File: src/rtl/mux16_scan_ctrl.sv
// Scan controller for a 16:1 mux: steps the select lines, samples the mux output
// after a settle delay, and presents the assembled word over valid/ready.
module mux16_scan_ctrl #(
  parameter int unsigned SETTLE = 1
) (
  input  logic        clk,
  input  logic        rst_n,
  input  logic        start,
  input  logic        single,
  input  logic [3:0]  chan,
  output logic [3:0]  sel,
  input  logic        mux_out,
  output logic [15:0] data,
  output logic        valid,
  input  logic        ready,
  output logic        busy,
  output logic        overrun
);

  localparam int unsigned CNT_W  = 4;
  localparam int unsigned CH_W   = 4;
  localparam int unsigned DATA_W = 16;

  localparam logic [CNT_W-1:0] SETTLE_LD  = CNT_W'(SETTLE);
  localparam bit               HAS_SETTLE = (SETTLE != 0);

  typedef enum logic [1:0] {
    ST_IDLE   = 2'd0,
    ST_SETTLE = 2'd1,
    ST_SAMPLE = 2'd2,
    ST_HOLD   = 2'd3
  } state_t;

  state_t              state_q, state_d;
  logic [CH_W-1:0]     sel_q, sel_d;
  logic [DATA_W-1:0]   data_q, data_d;
  logic [CNT_W-1:0]    cnt_q, cnt_d;
  logic                single_q, single_d;
  logic                overrun_q, overrun_d;
  logic                valid_q, valid_d;
  logic                busy_q, busy_d;

  // Next-state, datapath and registered-output decode
  always_comb begin
    state_d   = state_q;
    sel_d     = sel_q;
    data_d    = data_q;
    cnt_d     = cnt_q;
    single_d  = single_q;
    overrun_d = overrun_q;

    if (start && (state_q != ST_IDLE)) begin
      overrun_d = 1'b1;
    end

    case (state_q)
      ST_IDLE: begin
        if (start) begin
          data_d    = '0;
          overrun_d = 1'b0;
          sel_d     = single ? chan : '0;
          single_d  = single;
          cnt_d     = SETTLE_LD;
          state_d   = HAS_SETTLE ? ST_SETTLE : ST_SAMPLE;
        end
      end
      ST_SETTLE: begin
        cnt_d = cnt_q - CNT_W'(1);
        if (cnt_q <= CNT_W'(1)) begin
          state_d = ST_SAMPLE;
        end
      end
      ST_SAMPLE: begin
        data_d[sel_q] = mux_out;
        if (single_q || (sel_q == {CH_W{1'b1}})) begin
          state_d = ST_HOLD;
        end else begin
          sel_d   = sel_q + CH_W'(1);
          cnt_d   = SETTLE_LD;
          state_d = HAS_SETTLE ? ST_SETTLE : ST_SAMPLE;
        end
      end
      ST_HOLD: begin
        if (ready) begin
          state_d = ST_IDLE;
        end
      end
      default: state_d = ST_IDLE;
    endcase

    valid_d = (state_d == ST_HOLD);
    busy_d  = (state_d == ST_SETTLE) || (state_d == ST_SAMPLE);
  end

  always_ff @(posedge clk or negedge rst_n) begin
    if (!rst_n) begin
      state_q   <= ST_IDLE;
      sel_q     <= '0;
      data_q    <= '0;
      cnt_q     <= '0;
      single_q  <= 1'b0;
      overrun_q <= 1'b0;
      valid_q   <= 1'b0;
      busy_q    <= 1'b0;
    end else begin
      state_q   <= state_d;
      sel_q     <= sel_d;
      data_q    <= data_d;
      cnt_q     <= cnt_d;
      single_q  <= single_d;
      overrun_q <= overrun_d;
      valid_q   <= valid_d;
      busy_q    <= busy_d;
    end
  end

  assign sel     = sel_q;
  assign data    = data_q;
  assign valid   = valid_q;
  assign busy    = busy_q;
  assign overrun = overrun_q;

endmodule

File: config.mk
export PLATFORM = ihp-sg13g2
export DESIGN_NAME = mux16_scan_ctrl
export DESIGN_NICKNAME = d
export VERILOG_FILES = /design/src/rtl/mux16_scan_ctrl.sv
export SDC_FILE = /design/constraint.sdc
export NUM_CORES = 1
export LEC_CHECK = 0
export BUFFER_PORTS_ARGS = -buffer_cell sg13g2_buf_1
export CORE_AREA = 30 30 100 103
export CTS_CLUSTER_DIAMETER = 40
export DETAILED_ROUTE_END_ITERATION = 7
export DIE_AREA = 0 0 130 133
export PLACE_DENSITY = 0.83
export SYNTH_ARGS = -nofsm -noshare
export SYNTH_HDL_FRONTEND = slang
export SYNTH_SLANG_ARGS = --single-unit
File: constraint.sdc
create_clock -name clk -period 2.6 [get_ports clk]
set_input_delay 0.39 -clock clk [delete_from_list [all_inputs] [get_ports clk]]
set_output_delay 0.39 -clock clk [all_outputs]
set_load 0.02 [all_outputs]
==> results.toml, run 1 <==
[clock_network]
cts.sink_count = 30
tritoncts_clock_tree = "built"
cts_buf_count = 9
cts_root_buf = "buf_4"
cts-resized-gates = 0
cts.repair_timing.setup_buffer_count = 0
holdBufCountCts = 0
clk_pin_slew_ps = 40
bufs_on_longest_clock_path = 2
worstSkewPairLatency_ps = 210
cts_max_level = 3

[pwr]
share_clk_of_total_power_pct = 14.9
power-per-cell-area_mw_per_mm2 = 502
ir_drop_mv = 3.52
sequentialPowerShare_pct = 56.0
cell_internal_pwr_mw = 1.12
total_power_mw = 1.59
combinationalPowerShare_pct = 29.1
switching_power_mw = 0.466
swShare_pct = 29.3
leakage_nw = 131

[setup_path]
r2r_cells = 5
critical_path_arrival_ps = 1330
crit_path_end = "data[6]"
critPathLaunchType = "flip-flop"
path_cells = "buf_1, nand2b_2, nor2_1, nand3_1, mux2_1"
rrSetupSlack_ps = 1370
worstReg2RegStart = "state_q[0]"
cp-end-kind = "flip-flop"
worstPathRequired_ps = 2690
reg2reg_to = "data[6]"
critical_path.max_fanout = 7
slowest_delay_ps = 230
worstSetupStartpoint = "state_q[0]"
worst-setup-path-type = "flip-flop to flip-flop"
critical-path-slowest-cell = "dfrbpq_1"

[worst_hold_path]
min_path_type = "flip-flop to flip-flop"

[yosys]
synth_most_common_cell = "dfrbpq_1"
netlist.top_cell.by_area = "dfrbpq_1"
mappedNetlistArea_mm2 = 0.00280
ys.warnings.count = 1
share_of_yosys_cell_area_claimed_by_the_top_area_cell_type_pct = 52.4
synthCells = 159
syn-mean-instance-area_um2 = 17.6
number_of_different_library_cells_in_the_post_synthesis_netlist = 29
syn-num-nets = 169
yosys-top-cells-area = "dfrbpq_1 52%, mux2_1 7.8%, nor2b_1 4.9%"
synth_top_cells_by_count = "30 x dfrbpq_1, 15 x nor2b_1, 14 x nand2_1, 12 x mux2_1, 12 x o21ai_1"
ys_seq_area_share_pct = 52.4
synthFlopType = "dfrbpq_1"
postSynthRegisterBits = 30

[finish]
num-nets-final = 217
final_layout_size_suffix_gt1_share_pct = 6.28
count_of_inserted_antenna_diode_cells = 0
layout-area-overhead-vs-synth_pct = 12.9
layout.cells.non_filler = 207
post_route_cell_area_mm2 = 0.00316

[timing]
fanout_violations = 0
finish_stage_setup_viols = 0
layout_min_cycle_time_ps = 1230
clock-skew-final_ps = 4.84
setup_ws_ps = 1370
hold_viol_final = 0
grt_setup_unrepaired = "false"
fmax_ghz = 0.810
totalNegativeSetupSlack_ps = 0
maxSlewHeadroom_pct = 88.5
slew_violations = 0
timing.final.crit_share_pct = 47.5
worst_margin_pin_slew_ps = 287

[drt]
wl_metal3_mm = 2.33
metal4WireLength_um = 307
routed-via-count = 1321
totalWireLength_mm = 5.52
detail_route.vias_per_cell = 6.38
dr.pass1.iters = 4
wl_metal2_mm = 2.87
drc_errors = 0
detailedRoute.firstIterationViolations = 77
detail-route-antenna-nets = 0
drt-wirelength-per-cell_um = 26.6

[run]
drv.max_cap_violation_count = 0

[grt]
global_route.usage.total_pct = 4.39
antenna_violations_before_repair = 0
grt_pass1_vias = 1268
first_pass_grt_wire_length_mm = 8.31
grt_start_max_net_pins = 9
grt-ovfl-total = 0

[floorplan]
height_of_the_die_um = 133
die-area_mm2 = 0.0173
pin_count = 33
dieWidth_um = 130
starting_density_of_the_core_pct = 56.1
floorplan.rows = 19
tap_cells = 0
floorplan.core_area_mm2 = 0.00500

[place]
gp_congestion = 0.508
dp.final_hpwl_mm = 4.39
numPortBuffers = 32
post-place-cells = 196
dpl_worst_slack_ps = 1230
postPlaceCellArea_mm2 = 0.00302

[outcome]
run_status = "completed"
==> stage by stage <==
step / utilization (%) / hold WS (ps)
detailed placement: 60.5 / 287
global route: 63.3 / 313
floorplan: - / 290
finish: 63.3 / 296
global placement: 60.5 / 294
CTS: 63.3 / 298
==> state kept, by name, summed over array words and instances, names as in the netlist <==
name / count
single_q: 1
sel: 4
valid: 1
state_q: 2
cnt_q: 4
overrun: 1
data: 16
busy: 1
==> cell type report <==
cell class	instances	area (um^2)
fillers	250	1830
flip-flops and latches	30	1470
clock buffers	9	131
multi-input cells	116	1200
clock inverters	2	10.9
repair buffers	43	312
inverters	7	38.1
==> power by group through the flow <==
stage	Combinational, mW	Clock [mW]	Sequential (mW)
final	0.461	0.237	0.890
after global routing	0.503	0.259	0.901
after CTS	0.462	0.241	0.889
after detailed placement	0.458	0	0.895
after global placement	0.443	0	0.888
after floorplan	0.313	0	0.916
==> worst min path at each step <==
stage / startpoint / endpoint / slack (ps) / cells past startpoint
4_1_cts: overrun / overrun / 300 / 2
3_3_place_gp: data[8] / data[8] / 290 / 2
3_5_place_dp: overrun / overrun / 290 / 2
5_1_grt: overrun / overrun / 310 / 2
6_report: overrun / overrun / 300 / 2
2_1_floorplan: cnt_q[2] / cnt_q[2] / 290 / 2
==> worst max-delay path: cells and delay by family, from the launching register on <==
family	cells	cell delay (ps)
DFF	1	230
muxes	1	160
and+or+nand+nor	3	550
buffers and inverters	1	160
==> routing by layer <==
layer | global-route usage, % | share of wire, %
Metal2 | 11.7 | 52
Metal3 | 6.49 | 42
Metal4 | 0 | 5.6
Metal5 | 0 | 0
==> layout by cell type, fill, tap and decap left out <==
cell / synthesis / final
nand3b_1: 2 / 2
or3_1: 2 / 2
nand4_1: 5 / 5
nand2b_2: 2 / 2
mux2_1: 12 / 12
buf_4: 1 / 9
nor2_1: 6 / 6
nor2b_1: 15 / 15
xnor2_1: 1 / 1
nand3_1: 10 / 10
nor4_1: 1 / 1
nand2b_1: 7 / 7
nor3_1: 3 / 3
or2_1: 2 / 2
nor2b_2: 1 / 1
o21ai_1: 12 / 12
a21o_1: 2 / 2
a21oi_1: 8 / 8
a221oi_1: 2 / 2
a22oi_1: 3 / 3
buf_1: 2 / 43
dfrbpq_1: 30 / 30
and2_1: 3 / 3
inv_1: 7 / 9
and3_1: 2 / 2
nor2_2: 1 / 1
nand2_1: 14 / 14
==> logic make-up (layout without fill, tap and decap cells) <==
| logic type | after synthesis | count (layout) | share of synthesized area (%) |
|---|---|---|---|
| AND/OR/NAND/NOR | 76 | 76 | 25.0 |
| flip-flops | 30 | 30 | 52.4 |
| AO/OA/AOI/OAI | 27 | 27 | 9.58 |
| buffers and inverters | 13 | 61 | 4.66 |
| multiplexers | 12 | 12 | 7.77 |
| XOR/XNOR | 1 | 1 | 0.518 |
Power figures use the tool's default switching activity.
==> run 2, diff against run 1 <==
--- a/config.mk
+++ b/config.mk
@@ -6,11 +6,11 @@
 export NUM_CORES = 1
 export LEC_CHECK = 0
 export BUFFER_PORTS_ARGS = -buffer_cell sg13g2_buf_1
-export CORE_AREA = 30 30 100 103
+export CORE_AREA = 30 30 107 110
 export CTS_CLUSTER_DIAMETER = 40
 export DETAILED_ROUTE_END_ITERATION = 7
-export DIE_AREA = 0 0 130 133
-export PLACE_DENSITY = 0.83
+export DIE_AREA = 0 0 137 140
+export PLACE_DENSITY = 0.73
 export SYNTH_ARGS = -nofsm -noshare
 export SYNTH_HDL_FRONTEND = slang
 export SYNTH_SLANG_ARGS = --single-unit
==> constraint.sdc (replaced) <==
create_clock -name clk -period 1 [get_ports clk]
set_input_delay 0.15 -clock clk [delete_from_list [all_inputs] [get_ports clk]]
set_output_delay 0.15 -clock clk [all_outputs]
set_load 0.02 [all_outputs]
==> run 2 against run 1 <==
Maximum frequency is 26% higher. Sequential power grew to 2.6 times the previous value. Highest routed layer unchanged. Clock skew hardly changed. Clock power grew to 2.7 times the previous value. Hold slack worse by 200 ps. Global-route usage is 0.27 points lower. Final area is 9.5% higher. Sequential share of layout area is 3.8 points lower. Via count is 2.8% higher. Flip-flop and latch count stayed put. Wire length is 4.0% higher.
==> results.toml, run 2 (same netlist as run 1, synthesis figures left out) <==
[outcome]
run_status = "completed"

[grt]
grt-ovfl-total = 0
antenna_violations_before_repair = 0
global_route.usage.total_pct = 4.12
grt_pass1_vias = 1372
first_pass_grt_wire_length_mm = 8.76
grt_start_max_net_pins = 9

[drt]
detail_route.vias_per_cell = 5.96
totalWireLength_mm = 5.74
drt-wirelength-per-cell_um = 25.2
drc_errors = 0
detail-route-antenna-nets = 0
detailedRoute.firstIterationViolations = 55
dr.pass1.iters = 4
routed-via-count = 1358

[clock_network]
cts_root_buf = "buf_4"
bufs_on_longest_clock_path = 2
cts_max_level = 3
tritoncts_clock_tree = "built"
worstSkewPairLatency_ps = 220
clk_pin_slew_ps = 40
cts_buf_count = 9
cts.sink_count = 30

[timing]
timing.hold.ws_ps = 97.6
maxSlewHeadroom_pct = 90.7
layout_min_cycle_time_ps = 979
finish_stage_setup_viols = 0
grt_setup_unrepaired = "true"
setup_ws_ps = 20.9
clock-skew-final_ps = 4.47
fanout_violations = 0
fmax_ghz = 1.02
hold_viol_final = 0
worst_margin_pin_slew_ps = 233
timing.final.crit_share_pct = 97.9
slew_violations = 0

[pwr]
ir_drop_mv = 6.32
sequentialPowerShare_pct = 52.6
cell_internal_pwr_mw = 3.12
combinationalPowerShare_pct = 33.0
switching_power_mw = 1.26
swShare_pct = 28.8
power-per-cell-area_mw_per_mm2 = 1270
share_clk_of_total_power_pct = 14.4
leakage_nw = 179

[place]
dpl_worst_slack_ps = -4.79
dp.final_hpwl_mm = 4.58
numPortBuffers = 32
gp_congestion = 0.527

[finish]
mostFrequentLayoutCells = "55 x buf_1, 25 x dfrbpq_1, 14 x nand2_1, 13 x nor2b_1"
final_layout_size_suffix_gt1_share_pct = 14.0
regArea_mm2 = 0.00148
layout-area-overhead-vs-synth_pct = 23.6
fillers = 338
largest_register_ff_count = 16
num-nets-final = 238
count_of_inserted_antenna_diode_cells = 0
core_occupancy_in_the_finished_layout_pct = 57.2
layout.cells.most_common = "buf_1"
multi_input_area_mm2 = 0.00122

[setup_path]
critical_path_arrival_ps = 1090
worstSetupStartpoint = "state_q[1]"
critical_path.max_fanout = 8
worst-setup-path-type = "flip-flop to flip-flop"
cp-end-kind = "flip-flop"
worstReg2RegStart = "state_q[1]"
worstPathRequired_ps = 1110
critPathLaunchType = "flip-flop"
rrSetupSlack_ps = 20

[worst_hold_path]
min-delay-start = "chan[3]"
min_path_type = "primary input to flip-flop"

[floorplan]
pin_count = 33
starting_density_of_the_core_pct = 46.3
floorplan.rows = 21
dieWidth_um = 137
floorplan.core_area_mm2 = 0.00606
tap_cells = 0
height_of_the_die_um = 140
die-area_mm2 = 0.0192

[run]
drv.max_cap_violation_count = 0
[run 2: cell types whose count changed in the layout (fill, tap and decap cells not counted), moves of 2 or more]
cell,previous run,this run
nor2b_2,1,3
nor2b_1,15,13
buf_8,0,7
dfrbpq_2,0,5
dfrbpq_1,30,25
buf_1,43,55
buf_2,0,2
[run 2: per-stage QoR]
stage / cell area (um^2) / setup TNS [ps] / power, mW / instances
floorplan: 2800 / 0 / 3.20 / 159
finish: 3460 / 0 / 4.39 / 228
CTS: 3370 / 0 / 4.30 / 226
global placement: 3220 / 0 / 3.61 / 215
global route: 3460 / -181 / 4.64 / 228
detailed placement: 3220 / -4.79 / 3.66 / 215
[run 2: path summary, 6_finish.rpt]
path | to | cells past startpoint
setup / recovery | cnt_q[1] | 5
hold / removal | sel[3] | 3
setup reg to reg | cnt_q[1] | 5
hold reg to reg | overrun | 2
max in group asynchronous | state_q[0] | 3
min in group asynchronous | cnt_q[1] | 1
[run 2: power by group through the flow]
stage	Combinational (mW)	Clock [mW]	Sequential, mW
2_1_floorplan	0.814	0	2.38
3_3_place_gp	1.32	0	2.29
3_5_place_dp	1.35	0	2.30
4_1_cts	1.37	0.642	2.29
5_1_grt	1.60	0.698	2.33
6_report	1.45	0.632	2.31
[run 2: what timing repair did]
item                       CTS  global route
setup endpoints to repair   10            19
setup buffers                0             2
pin swaps                    0             5
cloned                       0             0
resized for setup            3            13
hold buffers                 0             0
[run 2: critical path: stages (launching register included)]
cell	delay (ps)
dfrbpq_2	230
buf_1	120
nor2b_2	40
a221oi_1	170
or3_1	180
a21o_1	120
[run 2: layer usage]
metal / global-route usage (%) / vias to the layer above / wire [um]
Metal4: 0.0713 / 0 / 167
Metal2: 10.6 / 602 / 3090
Metal1: - / 717 / -
Metal3: 6.36 / 39 / 2480
Metal5: 0 / - / 0
[run 2: layout make-up]
class                      instances  share of cell area (%)
clock buffer                       9                    3.77
clock inverter                     2                   0.314
inverter                           7                    1.10
multi-input combinational        116                    35.3
sequential                        30                    42.7
timing repair buffer              64                    16.8
==> run 3, diff against run 2 <==
--- a/config.mk
+++ b/config.mk
@@ -11,6 +11,7 @@
 export DETAILED_ROUTE_END_ITERATION = 7
 export DIE_AREA = 0 0 137 140
 export PLACE_DENSITY = 0.73
+export REMOVE_ABC_BUFFERS = 1
 export SYNTH_ARGS = -nofsm -noshare
 export SYNTH_HDL_FRONTEND = slang
 export SYNTH_SLANG_ARGS = --single-unit
==> run 3 against run 2 <==
Via count down 1.9%. First-iteration DRC count is 5.5% higher. Global-route usage rose by 0.11 points. Final area down 0.73%. Count of clock-buffer cells in the layout unchanged. Utilization down 0.42 points. Register-to-register slack better by 20 ps. Maximum frequency up 1.6%. Wire length is 2.8% higher.
==> results.toml, run 3 (same netlist as run 1, synthesis figures left out) <==
[timing]
fmax_ghz = 1.04
layout_min_cycle_time_ps = 964
maxSlewHeadroom_pct = 90.7
finish_stage_setup_viols = 0
hold_viol_final = 0
timing.final.crit_share_pct = 96.4
worst_margin_pin_slew_ps = 234
slew_violations = 0
grt_setup_unrepaired = "true"
setup_ws_ps = 36.3
clock-skew-final_ps = 6.84
fanout_violations = 0

[pwr]
total_power_mw = 4.37
swShare_pct = 29.2
sequentialPowerShare_pct = 53.3
power-per-cell-area_mw_per_mm2 = 1270
switching_power_mw = 1.28
ir_drop_mv = 6.97
leakage_nw = 179
share_clk_of_total_power_pct = 14.2
combinationalPowerShare_pct = 32.4
cell_internal_pwr_mw = 3.10

[place]
dp.final_hpwl_mm = 4.63
gp_congestion = 0.517
postPlaceCellArea_mm2 = 0.00318
numPortBuffers = 32
dpl_worst_slack_ps = -4.99

[clock_network]
cts.sink_count = 30
bufs_on_longest_clock_path = 2
cts_root_buf = "buf_4"
worstSkewPairLatency_ps = 220
clk_pin_slew_ps = 40
cts_buf_count = 9
tritoncts_clock_tree = "built"
cts_max_level = 3

[floorplan]
height_of_the_die_um = 140
dieWidth_um = 137
starting_density_of_the_core_pct = 46.3
die-area_mm2 = 0.0192
tap_cells = 0
floorplan.core_area_mm2 = 0.00606
floorplan.rows = 21
pin_count = 33

[finish]
num-nets-final = 244
fillers = 341
count_of_inserted_antenna_diode_cells = 0
mostFrequentLayoutCells = "62 x buf_1, 23 x dfrbpq_1, 14 x nand2_1, 13 x nor2b_1"
layout-area-overhead-vs-synth_pct = 22.7
largest_register_ff_count = 16
post_route_cell_area_mm2 = 0.00344
layout.cells.most_common = "buf_1"
core_occupancy_in_the_finished_layout_pct = 56.8
final_layout_size_suffix_gt1_share_pct = 15.0

[setup_path]
critical_path.max_fanout = 6
cp-end-kind = "flip-flop"
critPathLaunchType = "flip-flop"
critical_path_arrival_ps = 1070
worst-setup-path-type = "flip-flop to flip-flop"
worstSetupStartpoint = "state_q[0]"
worstPathRequired_ps = 1110
worstReg2RegStart = "state_q[0]"
rrSetupSlack_ps = 40

[drt]
detailedRoute.firstIterationViolations = 58
totalWireLength_mm = 5.90
drc_errors = 0
detail-route-antenna-nets = 0
routed-via-count = 1332
detail_route.vias_per_cell = 5.69
dr.pass1.iters = 4
drt-wirelength-per-cell_um = 25.2

[run]
drv.max_cap_violation_count = 0

[grt]
global_route.usage.total_pct = 4.23
first_pass_grt_wire_length_mm = 8.84
grt_pass1_vias = 1342
grt_start_max_net_pins = 9
antenna_violations_before_repair = 0
grt-ovfl-total = 0

[outcome]
run_status = "completed"

[worst_hold_path]
min_path_type = "primary input to flip-flop"
min-delay-start = "chan[3]"
run 3: cell types whose count changed in the layout (fill, tap and decap cells not counted), sizes merged:
cell  previous run  this run
buf             73        79
run 3: final timing paths:
check	end	depth (start not counted)
setup reg to reg	data[2]	4
max in group asynchronous	data[6]	2
setup / recovery	data[2]	4
hold / removal	sel[3]	3
hold reg to reg	data[15]	2
min in group asynchronous	cnt_q[0]	1
run 3: cell type report:
cell class	count	area [um^2]	share of cell area, %
inverter	7	38.1	1.11
clock buffer	9	131	3.80
clock inverter	2	10.9	0.317
timing repair buffer	70	552	16.0
sequential	30	1480	43.1
multi-input combinational	116	1220	35.6
run 3: critical path, stage by stage, from the launching register on:
cell	delay, ps
dfrbpq_2	210
nand2b_2	150
nor2_1	190
nand3_1	140
mux2_1	150
run 3: power by group through the flow:
stage / Combinational [mW] / Clock, mW / Sequential [mW]
2_1_floorplan: 0.646 / 0 / 2.45
3_3_place_gp: 1.29 / 0 / 2.30
3_5_place_dp: 1.31 / 0 / 2.32
4_1_cts: 1.32 / 0.641 / 2.31
5_1_grt: 1.55 / 0.687 / 2.37
6_report: 1.42 / 0.622 / 2.33
run 3: repair_timing:
action                                  in CTS  in global routing
endpoints found under the setup margin       5                 22
gates resized for setup                      2                 14
hold buffers                                 0                  0
pin swaps                                    0                  4
setup buffers                                0                 10
run 3: through the flow:
| stage | TNS [ps] | hold WS, ps | std cells |
|---|---|---|---|
| final | 0 | 107 | 234 |
| after global routing | -64.5 | 111 | 234 |
| after CTS | 0 | 102 | 224 |
| after detailed placement | -4.99 | 299 | 213 |
| after global placement | 0 | 288 | 213 |
| after floorplan | -43.4 | 246 | 153 |
run 3: per-layer routing:
layer | wire length (um) | global-route usage, %
Metal2 | 3520 | 11.5
Metal5 | 0 | 0
Metal4 | 72 | 0
Metal3 | 2310 | 6.11
